--- config.mk ---
export PLATFORM = asap7
export DESIGN_NAME = trap_ctrl
export DESIGN_NICKNAME = d
export VERILOG_FILES = /design/src/rtl/trap_ctrl.sv
export SDC_FILE = /design/constraint.sdc
export NUM_CORES = 1
export LEC_CHECK = 0
export BUFFER_PORTS_ARGS = -buffer_cell BUFx4_ASAP7_75t_R
export CAP_MARGIN = 20
export CORE_AREA = 1 1 16.7 16.9
export CORNER = BC
export CTS_BUF_LIST = BUFx4_ASAP7_75t_R
export CTS_CLUSTER_DIAMETER = 15
export CTS_CLUSTER_SIZE = 40
export DETAILED_ROUTE_END_ITERATION = 6
export DIE_AREA = 0 0 17.7 17.9
export PLACE_DENSITY = 0.8
export SYNTH_ARGS = -nofsm -noshare
export SYNTH_HDL_FRONTEND = slang
export SYNTH_SLANG_ARGS = --single-unit
--- constraint.sdc ---
# times in ps, capacitances in fF
create_clock -name clk -period 300 [get_ports clk]
set_input_delay 30 -clock clk [delete_from_list [all_inputs] [get_ports clk]]
set_output_delay 30 -clock clk [all_outputs]
set_load 0.5 [all_outputs]
--- src/rtl/trap_ctrl.sv ---
// Trap sequencer: detects illegal/ecall/mret/ebreak and drives the mepc/mcause
// writes, the PC redirect and the sticky halt indication.
module trap_ctrl (
  input  logic        clk,
  input  logic        rst,
  input  logic        inst_valid,
  input  logic [63:0] pc,
  input  logic        illegal,
  input  logic        is_ecall,
  input  logic        is_mret,
  input  logic        is_ebreak,
  input  logic [63:0] mtvec,
  input  logic [63:0] mepc,
  output logic        stall,
  output logic        csr_wen,
  output logic [11:0] csr_waddr,
  output logic [63:0] csr_wdata,
  output logic        redirect_valid,
  output logic [63:0] redirect_pc,
  output logic        halt,
  output logic [31:0] trap_cnt
);

  localparam logic [11:0] AddrMepc   = 12'h341;
  localparam logic [11:0] AddrMcause = 12'h342;

  typedef enum logic [2:0] {
    StIdle,
    StSaveEpc,
    StSaveCause,
    StRedirect,
    StHalt
  } state_e;

  state_e      state_q;
  logic [63:0] epc_q;
  logic [63:0] cause_q;
  logic [63:0] ret_pc_q;
  logic        is_ret_q;
  logic [31:0] trap_cnt_q;
  logic        event_det;

  assign event_det = (state_q == StIdle) && inst_valid &&
                     (illegal || is_ecall || is_mret || is_ebreak);

  always_ff @(posedge clk) begin
    if (rst) begin
      state_q    <= StIdle;
      epc_q      <= '0;
      cause_q    <= '0;
      ret_pc_q   <= '0;
      is_ret_q   <= 1'b0;
      trap_cnt_q <= '0;
    end else begin
      unique case (state_q)
        StIdle: begin
          if (inst_valid) begin
            // Priority: illegal > ebreak > ecall > mret
            if (illegal) begin
              epc_q    <= pc;
              cause_q  <= 64'd2;
              is_ret_q <= 1'b0;
              state_q  <= StSaveEpc;
            end else if (is_ebreak) begin
              state_q <= StHalt;
            end else if (is_ecall) begin
              epc_q    <= pc;
              cause_q  <= 64'd11;
              is_ret_q <= 1'b0;
              state_q  <= StSaveEpc;
            end else if (is_mret) begin
              ret_pc_q <= mepc;
              is_ret_q <= 1'b1;
              state_q  <= StRedirect;
            end
          end
        end
        StSaveEpc:   state_q <= StSaveCause;
        StSaveCause: state_q <= StRedirect;
        StRedirect: begin
          if (!is_ret_q) trap_cnt_q <= trap_cnt_q + 32'd1;
          state_q <= StIdle;
        end
        StHalt:      state_q <= StHalt;
        default:     state_q <= StIdle;
      endcase
    end
  end

  always_comb begin
    stall          = 1'b0;
    csr_wen        = 1'b0;
    csr_waddr      = '0;
    csr_wdata      = '0;
    redirect_valid = 1'b0;
    redirect_pc    = '0;
    halt           = 1'b0;
    trap_cnt       = '0;
    if (!rst) begin
      stall    = event_det || (state_q != StIdle);
      halt     = (state_q == StHalt);
      trap_cnt = trap_cnt_q;
      unique case (state_q)
        StSaveEpc: begin
          csr_wen   = 1'b1;
          csr_waddr = AddrMepc;
          csr_wdata = epc_q;
        end
        StSaveCause: begin
          csr_wen   = 1'b1;
          csr_waddr = AddrMcause;
          csr_wdata = cause_q;
        end
        StRedirect: begin
          redirect_valid = 1'b1;
          // Trap vector is live mtvec with the mode bits cleared
          redirect_pc    = is_ret_q ? ret_pc_q : (mtvec & ~64'h3);
        end
        default: ;
      endcase
    end
  end

endmodule

Word-level counts from Yosys, hierarchy flattened
Index checks and enable logic that the tools add are counted.
Widths: inputs -> output; s select.
{"block": "classes", "n_addsub": 1, "multipliers": 0, "div": 0, "n_lt_le_gt_ge": 0, "eq_ne": 7, "shift": 0, "muxes": 30, "n_bitwise": 4, "n_reduce_logical": 16}
{"operator": "$mux 64", "n": 10}
{"operator": "$pmux 64 s2", "n": 1}
{"operator": "$add 32x1->32 const B", "n": 1}
{"operator": "$mux 32", "n": 1}
{"operator": "$pmux 10 s2", "n": 1}
{"operator": "$mux 3", "n": 5}
{"operator": "$pmux 3 s4", "n": 1}
{"operator": "$mux 1", "n": 10}
{"operator": "$mux 10", "n": 1}
{"operator": "$reduce_and 4->1", "n": 2}
{"operator": "$eq 3x2->1 const B", "n": 2}
{"operator": "$reduce_and 6->1", "n": 1}
{"operator": "$reduce_bool 3->1", "n": 2}
{"operator": "$ne 5x5->1 const B", "n": 1}
{"operator": "$logic_or 1x1->1", "n": 4}
{"operator": "$ne 2x2->1 const B", "n": 2}
{"operator": "$not 1->1", "n": 4}
{"operator": "$reduce_and 2->1", "n": 2}
{"operator": "$eq 3x1->1 const B", "n": 1}
{"operator": "$eq 3x3->1 const B", "n": 1}
{"operator": "$logic_not 3->1", "n": 1}
{"operator": "$logic_and 1x1->1", "n": 2}
{"operator": "$reduce_bool 2->1", "n": 1}
{"operator": "$reduce_or 2->1", "n": 1}
{"block": "word_totals", "regBits": 228, "latch_bits": 0, "ramBits": 0, "rom_bits": 0, "elab_cells": 64, "mem_count": 0}

Logic depth before layout (Yosys ltp)
Gate-level depths: netlist of the first run.
{"block": "depth", "word_depth": 6, "mapped_depth": 8, "mapped_depth_nobuf": 5}

Least setup slack after synthesis of the first run
Ideal clock, no wire load.
{"block": "synth_path", "kind": "reg-to-reg", "startpoint": "register trap_cnt_q[1]", "endpoint": "register trap_cnt_q[12]", "setup_ps": 14.9, "arrival_time_ps": 218.8, "required_ps": 285.1, "setup_slack_ps": 66.3, "path_stages_with_launch": 7, "n_path_buf": 1, "period_less_slack_ps": 233.7, "cell_sequence": "DFFHQNx1 -> OR5x1 -> OR5x2 -> BUFx6f -> OR4x1 -> XOR2x2 -> AND2x4"}
{"block": "synth_between", "elab_chain_cells": 1}
{"element": "start: declaration", "line": "40", "text": "logic [31:0] trap_cnt_q;"}
{"element": "start signal: assignment", "line": "81", "text": "if (!is_ret_q) trap_cnt_q <= trap_cnt_q + 32'd1;"}
{"element": "$add 32x1->32", "line": "81"}
Every way passes these cells.
A chain may end at the register's enable or synchronous reset.

Final worst setup path of the first run
{"block": "layout_path", "startpoint": "register is_ret_q", "endpoint": "output redirect_pc[3]"}
{"block": "layout_between", "elab_chain_cells": 3}
{"element": "start: declaration", "line": "39", "text": "logic is_ret_q;"}
{"element": "start signal: assignment", "line": "52", "text": "is_ret_q <= 1'b0;"}
{"element": "start signal: assignment", "line": "62", "text": "is_ret_q <= 1'b0;"}
{"element": "start signal: assignment", "line": "69", "text": "is_ret_q <= 1'b0;"}
{"element": "$mux 64", "line": "117", "text": "redirect_pc = is_ret_q ? ret_pc_q : (mtvec & ~64'h3);"}
{"element": "$mux 64", "line": "103", "text": "unique case (state_q)"}
{"element": "$mux 64", "line": "99", "text": "if (!rst) begin"}
{"element": "end: declaration", "line": "19", "text": "output logic [63:0] redirect_pc,"}
Every way passes these cells.

==> results.cfg, run 1 <==
[status]
status = finished, violations left
violations = negative setup slack

[route]
routedWlPerCell_microns = 2.183
drt-total-wl_mm = 3.249
dr.first_iter.drc_count = 298
m4_length_microns = 397
vias = 10530
firstDrtPassIters = 4
wl_m2_mm = 1.180
wl_m3_mm = 1.497
ant_nets = 0
drc_errors = 0
via_per_inst = 7.075

[clock_tree]
path_clk_slew_ps = 24
clkLatencyLatePin_ps = 58
clockRootBuffer = BUFx4
cts_buffer_depth = 2
cts_made_buffers = 17
cts_tree = done
cts.sinks = 166
htreeDepth = 4

[sta]
finalMaxSlewViolations = 0
setup_slack_ps = -38.26
skew_ps = 4.547
finalHoldViolCount = 0
fin_crit_ps = 338.3
finalSetupViolCount = 35
worst_slew_margin_rel = 0.1098
period_share = 1.128
worstMarginPinSlew_ps = 284.9
tns_ps = -1019
fmax_mhz = 2956

[yosys]
yosysTopAreaCell = DFFHQNx1
synth.area.top_cells = DFFHQNx1 40%, OA211x2 19%, NAND2x1 15%
syn-mean-instance-area_sq_um = 0.1319
synth_flop_cell = DFFHQNx1
netlist.area_leader.share = 0.4023
ys_types = 30
yosysWarnings = 1
synth.yosys.seq_area_share = 0.4023
synthArstFlopShare = 0
ys_ff_latch = 166
syn_area_sq_um = 120.3
syn_inst = 912

[placement]
post-place-ws_ps = 43.34
dp_hpwl_mm = 2.327
port_buffers = 365
globalplace.congestion = 0.5632

[hold_path]
hp-class = input port to flip-flop

[cells_and_area]
nets = 1558
antenna_cells = 0
final_layout_size_suffix_gt1_frac = 0.5816
fin_util = 0.6942
fill_cells = 1211
area_growth_pct = 41.49

[critical_path]
crit_arrival_ps = 308
critPathRequiredTime_ps = 270
path_max_fanout = 126
cp-start-kind = flip-flop
end_kind = primary output
path_class = flip-flop to primary output

[floorplanning]
die_h_microns = 17.90
die_area_sq_um = 316.8
die_w_microns = 17.70
boundaryPins = 375
placementRows = 58
core_area_sq_um = 245.2
start_util = 0.4907

[flow_run]
max_cap_viol_count = 0

[power]
ir_worst_vdd_mv = 4.644
p_leak_nw = 116.1
power_density_mw_per_mm2 = 11160

[global_routing]
grt_overflow = 0
grt_use_total = 0.1215
grt_max_degree = 158
grt_pass1_wl_mm = 5.074
first_global_vias = 9703
[layer usage]
layer,share of wire,global-route usage
M2,0.36,0.2732
M6,0,0
M7,0,0
M4,0.12,0.05564
M3,0.46,0.2282
M5,0.053,0.04150
[state kept, by name, indices dropped and copies added, names as in the netlist]
name	count
cause_q	2
epc_q	64
is_ret_q	1
ret_pc_q	64
state_q	3
trap_cnt_q	32
[where the power goes]
part / switching (mW) / internal [mW] / leakage [nW]
Clock: 0.349 / 0.182 / 2.53
Sequential: 0.0453 / 0.906 / 27.3
Combinational: 0.167 / 0.249 / 86.3
Total: 0.562 / 1.34 / 116
[cell families after synthesis]
family / Yosys count / share of synthesized area
simple gates: 405 / 0.3044
compound gates: 211 / 0.2057
flops: 166 / 0.4023
buf+inv: 115 / 0.06858
xor+xnor: 14 / 0.01866
other cells: 1 / 0.0003635
[cell usage in the layout, fill, tap and decap left out, types with 2 or more instances in the layout]
cell | Yosys | routed
INVx1 | 16 | 13
OR2x2 | 7 | 7
BUFx6f | 3 | 9
AND3x2 | 3 | 3
BUFx2 | 88 | 133
AND2x4 | 5 | 5
XOR2x2 | 12 | 12
XNOR2x2 | 2 | 2
NAND2x1 | 204 | 200
AND2x2 | 9 | 9
BUFx3 | 8 | 13
NOR2x1 | 97 | 97
TIELOx1 | 1 | 7
OAI21x1 | 8 | 8
DFFHQNx2 | 0 | 2
OR5x1 | 6 | 6
OA211x2 | 192 | 192
INVx5 | 0 | 5
OR3x1 | 23 | 22
AND3x1 | 14 | 14
BUFx4 | 0 | 383
INVx2 | 0 | 3
AOI21x1 | 2 | 2
OR4x1 | 32 | 31
OA21x2 | 2 | 2
INVx3 | 0 | 3
NAND2x2 | 0 | 4
CKINVDCx6p67 | 0 | 2
OAI22x1 | 4 | 4
DFFHQNx1 | 166 | 164
[per-stage QoR]
step / cell area, sq um / std cells / hold WS, ps / total power [mW]
after global routing: 170.3 / 1488 / 2.488 / 1.945
after CTS: 169.7 / 1484 / 4.442 / 1.894
after detailed placement: 156.0 / 1319 / 38.50 / 1.347
after floorplan: 120.6 / 918 / 37.12 / 1.216
after global placement: 156.0 / 1319 / 38.26 / 1.344
final: 170.3 / 1488 / 6.819 / 1.899
[critical path, cell delays in order, from the launching register on]
cell      delay, ps
DFFHQNx1         43
INVx3            11
BUFx6f           24
NAND2x1          46
OA211x2          24
BUFx4            19
[path summary, 6_finish.rpt]
| path | to | startpoint | cells past startpoint | slack, ps |
|---|---|---|---|---|
| max reg2reg | trap_cnt_q[16] | trap_cnt_q[2] | 6 | 42 |
| min reg2reg | cause_q[1] | cause_q[1] | 1 | 38 |
| min | ret_pc_q[45] | mepc[45] | 3 | 7 |
| max | redirect_pc[3] | is_ret_q | 5 | -38 |
[Yosys cell counts (4+ instances only)]
library cell / number
OR5x1: 6
OAI21x1: 8
OA211x2: 192
OR2x2: 7
DFFHQNx1: 166
INVx1: 16
NOR2x1: 97
OR3x1: 23
AND2x2: 9
OR4x1: 32
OAI22x1: 4
BUFx3: 8
XOR2x2: 12
AND2x4: 5
NAND2x1: 204
AND3x1: 14
BUFx2: 88
[repair_timing]
item,CTS,global route
hold buffers,133,0
setup endpoints to repair,17,115
setup buffers,0,4
hold endpoints to repair,131,0
resized for setup,1,7
pin swaps,0,1
[final cells by class]
class,count,area [sq um],share of cell area
Timing Repair Buffer,521,49.51,0.2908
Inverter,16,0.7582,0.004453
Multi-Input combinational cell,630,63.93,0.3755
Tie cell,7,0.3062,0.001798
Clock inverter,14,2.085,0.01225
Clock buffer,18,1.837,0.01079
Tap cell,116,3.383,0.01987
Sequential cell,166,48.43,0.2845
No activity file was read; power rests on OpenSTA's default activity.
==> run 2: changes to the inputs <==
--- a/config.mk
+++ b/config.mk
@@ -5,7 +5,7 @@
 export SDC_FILE = /design/constraint.sdc
 export NUM_CORES = 1
 export LEC_CHECK = 0
-export BUFFER_PORTS_ARGS = -buffer_cell BUFx4_ASAP7_75t_R
+export BUFFER_PORTS_ARGS = -buffer_cell BUFx2_ASAP7_75t_R
 export CAP_MARGIN = 20
 export CORE_AREA = 1 1 16.7 16.9
 export CORNER = BC
@@ -15,6 +15,7 @@
 export DETAILED_ROUTE_END_ITERATION = 6
 export DIE_AREA = 0 0 17.7 17.9
 export PLACE_DENSITY = 0.8
+export SKIP_CTS_REPAIR_TIMING = 1
 export SYNTH_ARGS = -nofsm -noshare
 export SYNTH_HDL_FRONTEND = slang
 export SYNTH_SLANG_ARGS = --single-unit
==> results.cfg, run 2 (synthesized netlist as in run 1, its figures left out) <==
[status]
status = finished, final reports clean

[critical_path]
cp-start-kind = flip-flop
path_class = flip-flop to primary output
setup.worst_path.start = state_q[2]
worst_r2r_endpoint = ret_pc_q[32]
cp_num_cells = 5
path_cells = INVx1 > OR4x2 > BUFx3 > NOR2x1 > BUFx2
critPathRequiredTime_ps = 270
cp_slowest_stage_delay_ps = 57
crit_arrival_ps = 263
path_buf_inv = 3
r2r_cells = 7
cp-endpoint = csr_wdata[12]
critPathSlowestCell = DFFHQNx1
reg2reg_from = state_q[1]
crit_family = buffers and inverters
rrSetupSlack_ps = 12
path_max_fanout = 14
end_kind = primary output

[clock_tree]
cts.sinks = 166
clockRootBuffer = BUFx4
htreeDepth = 4
cts_tree = done
path_clk_slew_ps = 19
cts_made_buffers = 17
clkLatencyLatePin_ps = 57
cts_buffer_depth = 2

[route]
vias = 10750
dr.first_iter.drc_count = 394
ant_nets = 0
firstDrtPassIters = 4
drc_errors = 0
routedWlPerCell_microns = 2.102
drt-total-wl_mm = 3.214
via_per_inst = 7.027

[flow_run]
max_cap_viol_count = 0

[cells_and_area]
area_growth_pct = 34.28
nets = 1600
antenna_cells = 0
final_common_cell = BUFx2
final_layout_size_suffix_gt1_frac = 0.5902
largest_registers = epc_q (64), ret_pc_q (64), trap_cnt_q (32)
instances_no_fill = 1529
fin_area_sq_um = 161.6
layout_common_cells = 536 x BUFx2, 203 x NAND2x1, 192 x OA211x2

[sta]
worst_slew_margin_rel = 0.3829
skew_ps = 4.550
finalMaxSlewViolations = 0
finalSetupViolCount = 0
finalHoldViolCount = 0
period_share = 0.9767
worstMarginPinSlew_ps = 197.5
fmax_mhz = 3413
fin_crit_ps = 293.0

[placement]
port_buffers = 365
placedInstanceArea_sq_um = 145.0
globalplace.congestion = 0.5718
dp_hpwl_mm = 2.196
dp.cells = 1317

[global_routing]
first_global_vias = 8785
grt_max_degree = 158
grt_pass1_wl_mm = 4.560
grt_use_total = 0.1096
grt_overflow = 0

[hold_path]
hold_path_depth = 2
hp-class = input port to flip-flop

[floorplanning]
die_h_microns = 17.90
core_area_sq_um = 245.2
die_area_sq_um = 316.8
boundaryPins = 375
start_util = 0.4907
die_w_microns = 17.70
placementRows = 58

[power]
power.share.sequential = 0.522
ir_worst_vdd_mv = 3.955
total_power_mw = 1.823
power.internal_mw = 1.291
power_frac_clock = 0.268
power_density_mw_per_mm2 = 11280
switching_share = 0.2916
pwr-share-comb = 0.210
p_sw_mw = 0.5314
p_leak_nw = 104.3
==> run 2: cell types whose count changed in the layout (fill, tap and decap cells not counted), moves of 2 or more <==
cell          previous run  this run
INVx2                    3         5
BUFx2                  133       536
BUFx6f                   9         6
CKINVDCx6p67             2         0
INVx5                    5         1
NAND2x1                200       203
NAND2x2                  4         1
INVx4                    1         3
BUFx4                  383        20
BUFx3                   13        20
==> run 2: routing by layer <==
metal,part of all wire,routed length (microns),vias up,track usage
M7,0,0,-,0
M6,0,0,0,0
M5,0.051,165,0,0.05155
M4,0.13,418,188,0.05722
M3,0.47,1508,834,0.1923
M2,0.35,1121,5581,0.2436
M1,-,-,4142,-
==> run 2: power by group through the flow <==
stage | clock, mW | combinational [mW] | sequential, mW
floorplan | 0 | 0.238 | 0.978
global placement | 0 | 0.313 | 0.985
detailed placement | 0 | 0.315 | 0.985
CTS | 0.495 | 0.317 | 0.952
global route | 0.518 | 0.398 | 0.954
finish | 0.489 | 0.382 | 0.951
==> run 2: worst min path at each step <==
stage | startpoint | endpoint | slack [ps]
3_5_place_dp | cause_q[1] | cause_q[1] | 39
6_report | rst | cause_q[1] | 4
2_1_floorplan | cause_q[1] | cause_q[1] | 37
4_1_cts | pc[26] | epc_q[26] | -13
5_1_grt | mepc[17] | ret_pc_q[17] | -0.2
3_3_place_gp | cause_q[1] | cause_q[1] | 38
==> run 2: metrics by stage <==
stage / utilization / TNS, ps / hold WS [ps] / setup WS (ps)
floorplan: - / 0 / 37.12 / 66.32
global placement: 0.5914 / 0 / 38.38 / 43.23
detailed placement: 0.5914 / 0 / 39.19 / 42.83
CTS: 0.6043 / -59.27 / -12.78 / -3.357
global route: 0.6589 / -23.16 / -0.1509 / -3.359
finish: 0.6589 / 0 / 3.865 / 6.996
==> run 2: layout make-up <==
type	count	area, sq um
Tie cell	7	0.3062
Multi-Input combinational cell	630	63.74
Timing Repair Buffer	563	41.80
Clock inverter	12	1.225
Inverter	16	0.7436
Clock buffer	19	1.939
Tap cell	116	3.383
Sequential cell	166	48.43
Fill cell	1199	83.66
==> run 3: changes to the inputs <==
--- a/config.mk
+++ b/config.mk
@@ -14,6 +14,7 @@
 export CTS_CLUSTER_SIZE = 40
 export DETAILED_ROUTE_END_ITERATION = 6
 export DIE_AREA = 0 0 17.7 17.9
+export GPL_TIMING_DRIVEN = 0
 export PLACE_DENSITY = 0.8
 export SKIP_CTS_REPAIR_TIMING = 1
 export SYNTH_ARGS = -nofsm -noshare
==> results.cfg, run 3 (synthesized netlist as in run 1, its figures left out) <==
[route]
drt-total-wl_mm = 3.562
via_per_inst = 6.996
routedWlPerCell_microns = 2.179
vias = 11440
ant_nets = 0
drc_errors = 0
firstDrtPassIters = 5
dr.first_iter.drc_count = 314

[sta]
setup_slack_ps = 12.14
fin_crit_ps = 287.9
finalSetupViolCount = 0
fmax_mhz = 3474
worst_slew_margin_rel = 0.8488
finalHoldViolCount = 0
rsz0062_at_grt = no
period_share = 0.9595
finalMaxSlewViolations = 0
skew_ps = 4.553
worstMarginPinSlew_ps = 48.37

[cells_and_area]
instances_no_fill = 1635
largest_registers = epc_q (64), ret_pc_q (64), trap_cnt_q (32)
layout_common_cells = 655 x BUFx2, 203 x NAND2x1, 192 x OA211x2
final_layout_size_suffix_gt1_frac = 0.6155
area_growth_pct = 40.59
antenna_cells = 0
nets = 1706
fill_cells = 1276
final_common_cell = BUFx2

[placement]
globalplace.congestion = 0.5790
dp.cells = 1398
port_buffers = 364
post-place-ws_ps = 32.32
dp_hpwl_mm = 2.627

[critical_path]
critPathRequiredTime_ps = 270
cp-start-kind = flip-flop
cp_slowest_stage_delay_ps = 38
cp_common_cell = BUFx2
crit_arrival_ps = 258
path_max_fanout = 10
r2r_cells = 6
path_buf_inv = 6
critPathSlowestCell = DFFHQNx1
crit_family = buffers and inverters
path_class = flip-flop to primary output
end_kind = primary output
path_cells = BUFx2 > INVx1 > OR4x1 > BUFx4f > BUFx4f > NAND2x2 > BUFx2 > BUFx2
cp_num_cells = 8

[clock_tree]
htreeDepth = 4
cts_made_buffers = 17
clkLatencyLatePin_ps = 57
clockRootBuffer = BUFx4
cts.sinks = 166
path_clk_slew_ps = 23
cts_tree = done
cts_buffer_depth = 2

[hold_path]
hold_path_depth = 3
hp-class = input port to flip-flop

[global_routing]
grt_use_total = 0.1225
grt_max_degree = 17
grt_pass1_wl_mm = 4.972
first_global_vias = 9417
grt_overflow = 0

[floorplanning]
die_w_microns = 17.70
die_area_sq_um = 316.8
placementRows = 58
boundaryPins = 375
start_util = 0.4907
die_h_microns = 17.90
core_area_sq_um = 245.2

[power]
ir_worst_vdd_mv = 4.143
p_leak_nw = 109.9
power_density_mw_per_mm2 = 11020

[flow_run]
max_cap_viol_count = 0

[status]
status = finished, final reports clean
run 3: changes by cell type in the layout (fill, tap and decap cells not counted), sizes merged:
cell	previous run	this run
CKINVDC	1	2
BUF	582	687
run 3: report_power, final:
group | internal, mW | total (mW) | switching (mW)
Clock | 0.174 | 0.506 | 0.331
Sequential | 0.906 | 0.948 | 0.0415
Combinational | 0.222 | 0.411 | 0.189
run 3: final timing paths:
kind / start / endpoint / slack [ps]
worst max register to register: trap_cnt_q[1] / trap_cnt_q[28] / 52
worst max-delay path: state_q[1] / csr_waddr[8] / 12
worst min register to register: cause_q[1] / cause_q[1] / 39
worst min-delay path: pc[0] / epc_q[0] / 3
run 3: worst register-to-register path, stage by stage (launching register included):
cell      delay (ps)
DFFHQNx1          53
OR5x1             45
OR5x2             53
BUFx6f            22
OR4x1             29
XOR2x2            26
AND2x4            13
run 3: metrics by stage:
step	instance area, sq um	power, mW	hold slack [ps]	setup TNS, ps	util
4_1_cts	154.0	1.798	-12.02	-169.9	0.6279
5_1_grt	169.2	1.910	-0.4448	0	0.6898
6_report	169.2	1.864	3.012	0	0.6898
3_5_place_dp	150.5	1.323	38.49	0	0.6137
3_3_place_gp	150.5	1.321	38.29	0	0.6137
2_1_floorplan	120.6	1.216	37.12	0	-
run 3: area by class of cell:
type / count / area, sq um / area share
inverters: 16 / 0.7144 / 0.004223
clock buffers: 18 / 1.837 / 0.01086
clock inverters: 13 / 1.633 / 0.009653
plain buffers: 99 / 7.640 / 0.04516
well taps: 116 / 3.383 / 0.01999
flip-flops and latches: 166 / 48.41 / 0.2861
tie cells: 7 / 0.3062 / 0.001810
repair buffers: 570 / 41.57 / 0.2457
multi-input cells: 630 / 63.69 / 0.3765
run 3: per-layer routing:
layer | vias to the layer above | wire length (microns) | track usage
M7 | - | 0 | 0
M6 | 2 | 0 | 0
M5 | 4 | 184 | 0.04608
M4 | 213 | 463 | 0.06124
M3 | 956 | 1686 | 0.2297
M2 | 5910 | 1228 | 0.2670
M1 | 4354 | - | -
